[src/rtl/rt_eoc_monitor.sv]
// ---------------------------------------------------------------------------
// rt_eoc_monitor
//
// Multi-channel end-of-computation monitor. Each channel (one per core or
// test thread) posts a status word through a valid/ready write port. Bit 0
// of the word is the EOC flag and the upper bits are the exit code. A
// bit0=0 write is a heartbeat. The block decides between "all enabled
// channels finished" and "per-run watchdog expired". It then reports
// pass/fail/timeout and the number of cycles spent running.
//
// Ports
//   clk_i, rst_i   clock, synchronous active-high reset
//   start_i        arm the monitor (only honoured in IDLE)
//   clear_i        leave DONE/TIMEOUT (or abort RUN) back to IDLE
//   ch_en_i        channels required for completion, latched on start
//   wr_valid_i     status write request
//   wr_ready_o     write accepted (high only while running)
//   wr_ch_i        target channel index (one extra bit to catch bad indices)
//   wr_data_i      status word: [0] EOC flag, [DataW-1:1] exit code
//   eoc_o          per-channel EOC seen, sticky within a run
//   exit_code_o    per-channel exit code, channel 0 in the LSBs
//   busy_o         running
//   done_o         all enabled channels reported EOC
//   pass_o         done and every enabled exit code is zero
//   timeout_o      watchdog expired before completion
//   err_o          sticky: write to an out-of-range or disabled channel
//   cycles_o       cycles spent running, saturating
// ---------------------------------------------------------------------------
module rt_eoc_monitor #(
    parameter int NrChannels    = 4,
    parameter int DataW         = 32,
    parameter int TimeoutCycles = 32000,
    parameter int CntW          = 32,
    parameter bit KickEnable    = 1'b1
) (
    input  logic                              clk_i,
    input  logic                              rst_i,
    input  logic                              start_i,
    input  logic                              clear_i,
    input  logic [NrChannels-1:0]             ch_en_i,
    input  logic                              wr_valid_i,
    output logic                              wr_ready_o,
    input  logic [$clog2(NrChannels):0]       wr_ch_i,
    input  logic [DataW-1:0]                  wr_data_i,
    output logic [NrChannels-1:0]             eoc_o,
    output logic [NrChannels*(DataW-1)-1:0]   exit_code_o,
    output logic                              busy_o,
    output logic                              done_o,
    output logic                              pass_o,
    output logic                              timeout_o,
    output logic                              err_o,
    output logic [CntW-1:0]                   cycles_o
);

    localparam int ChW   = $clog2(NrChannels) + 1;
    localparam int CodeW = DataW - 1;
    localparam int WdW   = $clog2(TimeoutCycles);
    localparam logic [WdW-1:0] WdLast = WdW'(TimeoutCycles - 1);

    typedef enum logic [1:0] {
        ST_IDLE,
        ST_RUN,
        ST_DONE,
        ST_TIMEOUT
    } state_t;

    state_t                  state_q;
    state_t                  state_d;
    logic [NrChannels-1:0]   ch_en_q;
    logic [NrChannels-1:0]   eoc_q;
    logic [CodeW-1:0]        code_q [NrChannels];
    logic [CntW-1:0]         cycles_q;
    logic [WdW-1:0]          wdog_q;
    logic                    err_q;

    logic                    wr_fire;
    logic [NrChannels-1:0]   hit_mask;
    logic                    ch_valid;
    logic [NrChannels-1:0]   eoc_set;
    logic                    kick;
    logic                    err_set;
    logic                    complete;
    logic                    wdog_expire;
    logic                    codes_ok;

    // Write decode. The index is compared against every channel number
    // rather than used to index the enable vector directly, so an
    // out-of-range index simply matches nothing and is flagged as an error.
    always_comb begin
        wr_fire  = wr_valid_i && (state_q == ST_RUN);
        hit_mask = '0;
        for (int i = 0; i < NrChannels; i++) begin
            if (wr_ch_i == ChW'(i)) begin
                hit_mask[i] = 1'b1;
            end
        end
        ch_valid = |(hit_mask & ch_en_q);
        eoc_set  = '0;
        if (wr_fire && wr_data_i[0]) begin
            // Only the first EOC per channel counts; repeats are dropped.
            eoc_set = hit_mask & ch_en_q & ~eoc_q;
        end
        kick        = KickEnable && wr_fire && !wr_data_i[0] && ch_valid;
        err_set     = wr_fire && !ch_valid;
        complete    = (((eoc_q | eoc_set) & ch_en_q) == ch_en_q);
        wdog_expire = (wdog_q == WdLast);
    end

    // State register.
    always_ff @(posedge clk_i) begin
        if (rst_i) begin
            state_q <= ST_IDLE;
        end else begin
            state_q <= state_d;
        end
    end

    // Next-state logic. In RUN an abort beats completion, completion beats
    // timeout, and a heartbeat in the expiry cycle keeps the run alive.
    always_comb begin
        state_d = state_q;
        unique case (state_q)
            ST_IDLE: begin
                if (start_i) begin
                    state_d = (ch_en_i == '0) ? ST_DONE : ST_RUN;
                end
            end
            ST_RUN: begin
                if (clear_i) begin
                    state_d = ST_IDLE;
                end else if (complete) begin
                    state_d = ST_DONE;
                end else if (wdog_expire && !kick) begin
                    state_d = ST_TIMEOUT;
                end
            end
            ST_DONE, ST_TIMEOUT: begin
                if (clear_i) begin
                    state_d = ST_IDLE;
                end
            end
            default: state_d = ST_IDLE;
        endcase
    end

    // Run status: cleared on start, updated only while running, otherwise
    // frozen so the last run stays readable after clear.
    always_ff @(posedge clk_i) begin
        if (rst_i) begin
            ch_en_q  <= '0;
            eoc_q    <= '0;
            cycles_q <= '0;
            wdog_q   <= '0;
            err_q    <= 1'b0;
            for (int i = 0; i < NrChannels; i++) begin
                code_q[i] <= '0;
            end
        end else if (state_q == ST_IDLE && start_i) begin
            ch_en_q  <= ch_en_i;
            eoc_q    <= '0;
            cycles_q <= '0;
            wdog_q   <= '0;
            err_q    <= 1'b0;
            for (int i = 0; i < NrChannels; i++) begin
                code_q[i] <= '0;
            end
        end else if (state_q == ST_RUN) begin
            if (cycles_q != {CntW{1'b1}}) begin
                cycles_q <= cycles_q + CntW'(1);
            end
            wdog_q <= kick ? '0 : wdog_q + WdW'(1);
            eoc_q  <= eoc_q | eoc_set;
            for (int i = 0; i < NrChannels; i++) begin
                if (eoc_set[i]) begin
                    code_q[i] <= wr_data_i[DataW-1:1];
                end
            end
            if (err_set) begin
                err_q <= 1'b1;
            end
        end
    end

    // Pass requires every enabled channel to have reported a zero code.
    always_comb begin
        codes_ok    = 1'b1;
        exit_code_o = '0;
        for (int i = 0; i < NrChannels; i++) begin
            exit_code_o[i*CodeW +: CodeW] = code_q[i];
            if (ch_en_q[i] && (code_q[i] != '0)) begin
                codes_ok = 1'b0;
            end
        end
    end

    assign wr_ready_o = (state_q == ST_RUN);
    assign busy_o     = (state_q == ST_RUN);
    assign done_o     = (state_q == ST_DONE);
    assign timeout_o  = (state_q == ST_TIMEOUT);
    assign pass_o     = (state_q == ST_DONE) && codes_ok;
    assign eoc_o      = eoc_q;
    assign err_o      = err_q;
    assign cycles_o   = cycles_q;

endmodule

[config.mk]
export PLATFORM = asap7
export DESIGN_NAME = rt_eoc_monitor
export DESIGN_NICKNAME = d
export VERILOG_FILES = /design/src/rtl/rt_eoc_monitor.sv
export SDC_FILE = /design/constraint.sdc
export NUM_CORES = 1
export LEC_CHECK = 0
export BUFFER_PORTS_ARGS = -buffer_cell BUFx2_ASAP7_75t_R
export CAP_MARGIN = 20
export CORE_MARGIN = 1
export CORE_UTILIZATION = 38
export CORNER = BC
export CTS_BUF_LIST = BUFx4_ASAP7_75t_R BUFx8_ASAP7_75t_R
export DETAILED_ROUTE_END_ITERATION = 12
export SYNTH_ARGS = -nofsm -noshare
export SYNTH_HDL_FRONTEND = slang
export SYNTH_SLANG_ARGS = --single-unit
[constraint.sdc]
# times in ps, capacitances in fF
create_clock -name clk_i -period 540 [get_ports clk_i]
set_input_delay 54 -clock clk_i [delete_from_list [all_inputs] [get_ports clk_i]]
set_output_delay 54 -clock clk_i [all_outputs]
set_load 2 [all_outputs]
Word level (Yosys, flattened, before mapping)

Memories as Yosys holds them, arrays and structs flattened.
Cells that the tools add are included.

Add/sub/neg operators: 2
Equality and inequality tests: 12
Multiplexer cells: 50
Bitwise logic cells: 13
Reductions and logical operators: 28

Operator list:

| kind                    | number |
|---|---|
| $mux W31                | 8 |
| $reduce_bool A31 Y1     | 4 |
| $mux W1                 | 33 |
| $add A32 B1 Y32 const B | 1 |
| $ne A32 B32 Y1 const B  | 1 |
| $add A15 B1 Y15 const B | 1 |
| $eq A15 B15 Y1 const B  | 1 |
| $mux W15                | 1 |
| $and A4 B4 Y4           | 3 |
| $logic_and A1 B1 Y1     | 12 |
| $mux W2                 | 6 |
| $or A1 B1 Y1            | 8 |
| $eq A3 B2 Y1 const B    | 2 |
| $pmux W2 S3             | 1 |
| $eq A2 B2 Y1 const B    | 2 |
| $eq A4 B4 Y1            | 1 |
| $logic_not A4 Y1        | 1 |
| $mux W4                 | 1 |
| $ne A2 B2 Y1 const B    | 2 |
| $ne A4 B2 Y1 const B    | 1 |
| $not A4 Y4              | 1 |
| $or A4 B4 Y4            | 1 |
| $reduce_and A2 Y1       | 2 |
| $reduce_or A2 Y1        | 2 |
| other kinds (7)         | 9 |

Flip-flop bits (word level): 58
Memory bits (writable): 124
Input bits: 44
Output and inout port bits: 166
Memories: 1

Memories:

| memory | words | width | rd ports | clocked after memory_dff | wr ports | RTL line | text |
|---|---|---|---|---|---|---|---|
| code_q | 4     | 31    | 4        | 0                        | 4        | 71       | `logic [CodeW-1:0] code_q [NrChannels];` |

Logic depth before layout (Yosys ltp)

Gate-level depths: netlist of the first run.

Depth in word-level cells: 11
Mapped depth: 8
Depth with buffers taken out: 7

Least setup slack after synthesis of the first run

Ideal clock, no wire load.

Kind: flip-flop to flip-flop
From: register cycles_q[3] (netlist: cycles_o[3])
To: register cycles_q[28] (netlist: cycles_o[28])
Setup time: 14.9 ps
Arrival time: 252.4 ps
Data required time: 525.1 ps
Path slack: 272.6 ps
Cell stages (with the launch flop): 8
Path buffers: 0
Path through: DFFHQNx1 OR5x1 OR3x1 OR5x1 OR4x2 OR3x2 XNOR2x1 AND2x4

Word-level cells in the longest chain between the ends: 2
Elaborated cells on any way between the ends: 3
Those cells by class: 1 x add/sub; 1 x eq/ne; 1 x reduce/logical

RTL lines:

| item                                                    | RTL line | text |
|---|---|---|
| start: declaration                                      | 72       | `logic [CntW-1:0] cycles_q;` |
| start signal: assignment                                | 169      | `cycles_q <= cycles_q + CntW'(1);` |
| branches (longest 2 deep; another with $add A32 B1 Y32) | -        |  |

Several ways; the timed one is not identified.
A chain may end at the register's enable or synchronous reset.

Final worst setup path of the first run

From: register cycles_q[1] (netlist: cycles_o[1])
To: register cycles_q[8] (netlist: cycles_o[8])

Same word-level chain as after synthesis.

==> results.toml, run 1 <==
[run_status]
outcome = "finished, final reports clean"

[synth]
synth_seq_area_share_pct = 47.83
ys_ff_latch = 182
ys_top_cells_by_area = "DFFHQNx1 48%, AO22x1 7.8%, INVx1 6.9%"
synth_top_area_share_pct = 47.83
syn-cell-area_um2 = 111.0
synthFlopType = "DFFHQNx1"
synthesis.nets = 911
syn_inst = 867
yosys_warnings = 1
async_flop_share_pct = 0
yosysTopAreaCell = "DFFHQNx1"
avgSynthCellArea_um2 = 0.1280
synth.distinct_cells = 32

[clock_network]
numCtsBuffers = 17
hold_buffers = 0
root_buffer = "BUFx4"
cts_max_level = 4
cts_tree = "done"
clk_path_buf_depth = 2
clk_latency_ps = 62
clk_pin_slew_worst_paths_ps = 19
cts_resized = 0
cts_setup_buffers = 0
cts_sinks = 182

[placement]
dp_hpwl_um = 2056
place.gp.congestion = 0.5427
port_buffers = 209
placed_cells = 1160

[setup_path]
worstReg2RegEnd = "cycles_o[8]$_SDFFE_PP0P_"
critPathTopFamily = "simple AND/OR/NAND/NOR gates"
r2r_setup_slack_ps = 215
reg2reg_from = "cycles_o[1]$_SDFFE_PP0P_"
startpoint = "cycles_o[1]$_SDFFE_PP0P_"
max_stage_delay_ps = 61
cp_common_cell = "OR5x1"
crit_buf_inv = 0
crit_type = "flip-flop to flip-flop"
startpoint_type = "flip-flop"
crit_end = "cycles_o[8]$_SDFFE_PP0P_"
required_ps = 592
cp_slowest_cell = "OAI21x1"
path_max_fanout = 23
cp.depth = 7
worst_r2r_path_depth = 7
cp.arrival_ps = 377
endpoint_kind = "flip-flop"
crit_path_cell_trace = "OR5x1, OR3x1, OR5x1, OAI21x1, OR5x1, XNOR2x2, AND2x2"

[global_route]
grt_usage_pct = 9.021
grt_pass1_wl_um = 4091
grt_pass1_vias = 7689
grt_overflow = 0
grt_max_degree = 43

[timing]
fin_crit_sh_pct = 60.24
setup_viol = 0
hold_violations = 0
tightest_slew_ps = 188.4
tns_ps = 0
fmax_mhz = 3074
rsz0062_at_grt = "false"
maxSlewViolCount = 0
skew_ps = 5.826
fin_crit_ps = 325.3
whs_ps = 7.030
relSlewSlack_pct = 41.14

[layout]
post-route-util_pct = 46.63
final_cell_mix = "209 x BUFx2, 182 x DFFHQNx1, 176 x INVx1"
drive_gt1_share_pct = 30.81
n_fill_cell = 1574
fin_cells = 1192
diodes = 0
layout_commonest_cell = "BUFx2"
fin_nets = 1099
syn2layout_area_growth_pct = 19.66

[floorplanning]
die_area_um2 = 364.3
start_util_pct = 38.97
rows = 62
die_w_um = 19.09
ioPinCount = 210
die_y_um = 19.09
coreArea_um2 = 284.7

[detailed_routing]
ant_nets = 0
firstDrtPassIters = 4
viasPerCell = 7.018
wl_m4_um = 249
drc_errors = 0
wl_m2_um = 1149
wirelength_um = 2732
initialDrtViolationCount = 149
wl_m3_um = 1228
drt-wirelength-per-cell_um = 2.292
via_count = 8365

[flow_run]
cap_violations = 0

[worst_hold_path]
hp-class = "input pin to flip-flop"

[power_and_ir_drop]
peakVddDrop_v = 0.002653
p_leak_uw = 0.08596
powerDensity_nw_per_um2 = 7297
-- where the power goes --
part	internal, uW	switching [uW]
Combinational	19.5	38.5
Sequential	510	3.90
Clock	167	230
Total	697	272
-- registers in the layout (all words and copies together), names as in the netlist --
name and cells:
err_o 1, cycles_o 32, ch_en_q 4, code_q 124
wdog_q 15, eoc_o 4, state_q 2
-- cells in the mapped netlist (2+ instances only) --
| master | number |
|---|---|
| DFFHQNx1 | 182 |
| INVx1 | 176 |
| AND3x1 | 73 |
| AO22x1 | 66 |
| AO21x1 | 65 |
| AND2x2 | 45 |
| BUFx2 | 41 |
| NOR2x1 | 38 |
| NAND2x1 | 29 |
| OR3x1 | 26 |
| AND4x1 | 25 |
| OR4x1 | 16 |
| OAI21x1 | 14 |
| AND5x1 | 13 |
| OR2x2 | 9 |
| OA21x2 | 7 |
| OR5x1 | 7 |
| AOI21x1 | 6 |
| XNOR2x2 | 6 |
| OR4x2 | 5 |
| OA211x2 | 4 |
| OA222x2 | 2 |
| XNOR2x1 | 2 |
| XOR2x2 | 2 |
-- routing by layer --
layer	track usage, %	up-vias	share of wire [%]
M1	-	3266	-
M2	21.33	4500	42
M3	16.76	482	45
M4	3.590	117	9.1
M5	2.617	0	3.8
M6	0	0	0
M7	0	-	0
-- area by class of cell --
type / count / area (um2) / area share, %
Tap cell: 124 / 3.616 / 2.723
Multi-Input combinational cell: 466 / 47.02 / 35.42
Inverter: 176 / 7.698 / 5.798
Clock buffer: 17 / 2.901 / 2.185
Sequential cell: 182 / 53.07 / 39.97
Timing Repair Buffer: 212 / 15.62 / 11.76
Clock inverter: 15 / 2.843 / 2.141
-- kinds of logic (layout without fill, tap and decap cells) --
| group | Yosys count | count (layout) | synth area share (%) |
|---|---|---|---|
| xor gates and xnor gates | 10 | 10 | 1.472 |
| and+or+nand+nor | 289 | 289 | 24.07 |
| buffers and inverters | 219 | 420 | 9.842 |
| AOI/OAI and AO/OA | 167 | 167 | 16.78 |
| DFF | 182 | 182 | 47.83 |
-- worst min-delay path by stage --
stage / start / cells past startpoint / end
floorplan: cycles_o[31]$_SDFFE_PP0P_ / 1 / cycles_o[31]$_SDFFE_PP0P_
global placement: eoc_o[0]$_SDFFE_PP0P_ / 1 / eoc_o[0]$_SDFFE_PP0P_
detailed placement: eoc_o[0]$_SDFFE_PP0P_ / 1 / eoc_o[0]$_SDFFE_PP0P_
CTS: ch_en_i[2] / 2 / ch_en_q[2]$_SDFFE_PP0P_
global route: ch_en_i[2] / 2 / ch_en_q[2]$_SDFFE_PP0P_
finish: wr_data_i[17] / 2 / code_q[3][16]$_SDFFCE_PN0P_
-- stage by stage --
step / setup WS, ps / instance area [um2] / total power [uW]
5_1_grt: 201.6 / 132.8 / 991.4
3_3_place_gp: 218.3 / 126.8 / 590.0
2_1_floorplan: 272.6 / 111.0 / 574.3
3_5_place_dp: 213.2 / 127.0 / 591.0
6_report: 214.7 / 132.8 / 968.8
4_1_cts: 216.1 / 132.8 / 974.1
No activity file was read; power rests on OpenSTA's default activity.
==> run 2, diff against run 1 <==
clock period = 340 ps   (was 540 ps; I/O delays follow)
==> run 2 against run 1 <==
Compared with the run above: combinational power up 100%; final cell count increased by 7.4%; non-clock buffer count up 88; routed wire length rose by 3.0%; worst hold slack got worse by 5.6 ps; die area is the same; design area is 5.4% higher; global-route usage increased by 0.10 points; clock power up 57%; setup slack worse by 170 ps; critical path type unchanged; critical endpoint is now cycles_o[10]$_SDFFE_PP0P_; largest power group unchanged; highest routed layer unchanged.
==> results.toml, run 2 (synthesis gave the netlist of run 1 again) <==
[run_status]
outcome = "finished, final reports clean"

[power_and_ir_drop]
net-switching-power_uw = 425.8
p_leak_uw = 0.09023
p_comb_share_pct = 7.5
powerDensity_nw_per_um2 = 11120
peakVddDrop_v = 0.003203
total_power_uw = 1557
switching_share_pct = 27.34
power_frac_seq_pct = 52.4
p_int_uw = 1131
pwr-share-clk_pct = 40.1

[setup_path]
crit_type = "flip-flop to flip-flop"
max_stage_delay_ps = 49
path_max_fanout = 12
crit_path_cell_trace = "OR5x1, OR3x1, OR5x1, OAI21x1, BUFx3, OR2x4, OAI21x1, AOI21x1"
startpoint_type = "flip-flop"
worstReg2RegEnd = "cycles_o[10]$_SDFFE_PP0P_"
reg2reg_from = "cycles_o[1]$_SDFFE_PP0P_"
cp.arrival_ps = 346
cp_slowest_cell = "DFFHQNx1"
required_ps = 389
endpoint_kind = "flip-flop"
r2r_setup_slack_ps = 43
worst_r2r_path_depth = 8

[floorplanning]
start_util_pct = 38.97
die_area_um2 = 364.3
die_y_um = 19.09
die_w_um = 19.09
coreArea_um2 = 284.7
ioPinCount = 210
rows = 62

[detailed_routing]
viasPerCell = 6.803
initialDrtViolationCount = 206
drt-wirelength-per-cell_um = 2.198
wirelength_um = 2813
ant_nets = 0
via_count = 8708
drc_errors = 0
firstDrtPassIters = 4

[timing]
tightest_slew_ps = 162.7
relSlewSlack_pct = 49.15
hold_violations = 0
rsz0062_at_grt = "false"
fin_crit_ps = 296.8
skew_ps = 4.676
fin_crit_sh_pct = 87.29
fmax_mhz = 3370
tns_ps = 0
maxSlewViolCount = 0
setup_viol = 0

[worst_hold_path]
hold_start = "wr_data_i[6]"
hold_path_end = "code_q[0][5]$_SDFFCE_PN0P_"
hold-path-cell-count = 3
hp-class = "input pin to flip-flop"

[layout]
diodes = 0
syn2layout_area_growth_pct = 26.18
drive_gt1_share_pct = 36.07
regMostFlops = "code_q"
largest_reg_flops = 124
layout_commonest_cell = "BUFx2"
final_cell_mix = "291 x BUFx2, 182 x DFFHQNx1, 176 x INVx1"
fin_nets = 1187
post-route-util_pct = 49.17

[clock_network]
numCtsBuffers = 17
cts_max_level = 4
cts_tree = "done"
clk_pin_slew_worst_paths_ps = 18
root_buffer = "BUFx4"
clk_latency_ps = 60
clk_path_buf_depth = 2
cts_resized = 0
cts_sinks = 182

[global_route]
grt_overflow = 0
grt_max_degree = 71
grt_pass1_wl_um = 4154
grt_usage_pct = 9.125
grt_pass1_vias = 7911

[flow_run]
cap_violations = 0

[placement]
port_buffers = 209
dp_hpwl_um = 2074
place.gp.congestion = 0.5427
[run 2: changes by cell type in the layout (fill, tap and decap cells not counted), sizes merged]
cell	delta
BUF	+89
INV	-4
CKINVDC	+3
[run 2: final cells by class]
| cell class | instances | area [um2] |
|---|---|---|
| clock inverter | 14 | 3.222 |
| fill | 1518 | 144.8 |
| inverter | 176 | 7.698 |
| sequential | 182 | 53.07 |
| tap | 124 | 3.616 |
| multi-input combinational | 466 | 47.02 |
| clock buffer | 18 | 3.076 |
| timing repair buffer | 300 | 22.29 |
[run 2: how the worst max path moves through the flow]
stage	endpoint	cells after the start	slack [ps]	from
CTS	cycles_o[10]$_SDFFE_PP0P_	8	45	cycles_o[1]$_SDFFE_PP0P_
floorplan	cycles_o[28]$_SDFFE_PP0P_	7	73	cycles_o[3]$_SDFFE_PP0P_
global route	cycles_o[10]$_SDFFE_PP0P_	8	33	cycles_o[1]$_SDFFE_PP0P_
detailed placement	cycles_o[8]$_SDFFE_PP0P_	7	42	cycles_o[1]$_SDFFE_PP0P_
finish	cycles_o[10]$_SDFFE_PP0P_	8	43	cycles_o[1]$_SDFFE_PP0P_
global placement	cycles_o[8]$_SDFFE_PP0P_	7	47	cycles_o[1]$_SDFFE_PP0P_
[run 2: critical path, delay by kind of cell, from the launching register on]
kind                   cells  cell delay [ps]
DFF                        1               49
buffers and inverters      1               26
AOI/OAI and AO/OA          3               60
and+or+nand+nor            4              148
[run 2: through the flow]
step                worst slack (ps)  cell area, um2  cells  hold slack (ps)
floorplan                      72.64           111.0    867            36.60
global placement               46.92           127.5   1165            39.02
detailed placement             41.87           127.7   1166            39.02
CTS                            44.85           138.8   1263           0.1494
global route                   33.10           140.0   1280          0.03506
finish                         43.23           140.0   1280            1.394
[run 2: layer usage]
metal / routed length, um / share of wire, % / vias to the layer above / GRT usage [%]
M7: 0 / 0 / - / 0
M6: 0 / 0 / 0 / 0
M5: 111 / 3.9 / 0 / 2.954
M4: 262 / 9.3 / 121 / 2.988
M3: 1277 / 45 / 522 / 17.19
M2: 1162 / 41 / 4622 / 21.62
M1: - / - / 3443 / -
[run 2: timing repair]
action | CTS | global route
hold buffers | 65 | 17
setup buffers | 0 | 0
setup endpoints to repair | 0 | 0
hold endpoints to repair | 105 | 20
[run 2: power by group through the flow]
stage	clock (uW)	combinational, uW	sequential, uW
global route	654	122	816
detailed placement	0	95.5	846
finish	625	117	816
floorplan	0	68.8	843
CTS	631	112	817
global placement	0	94.1	846
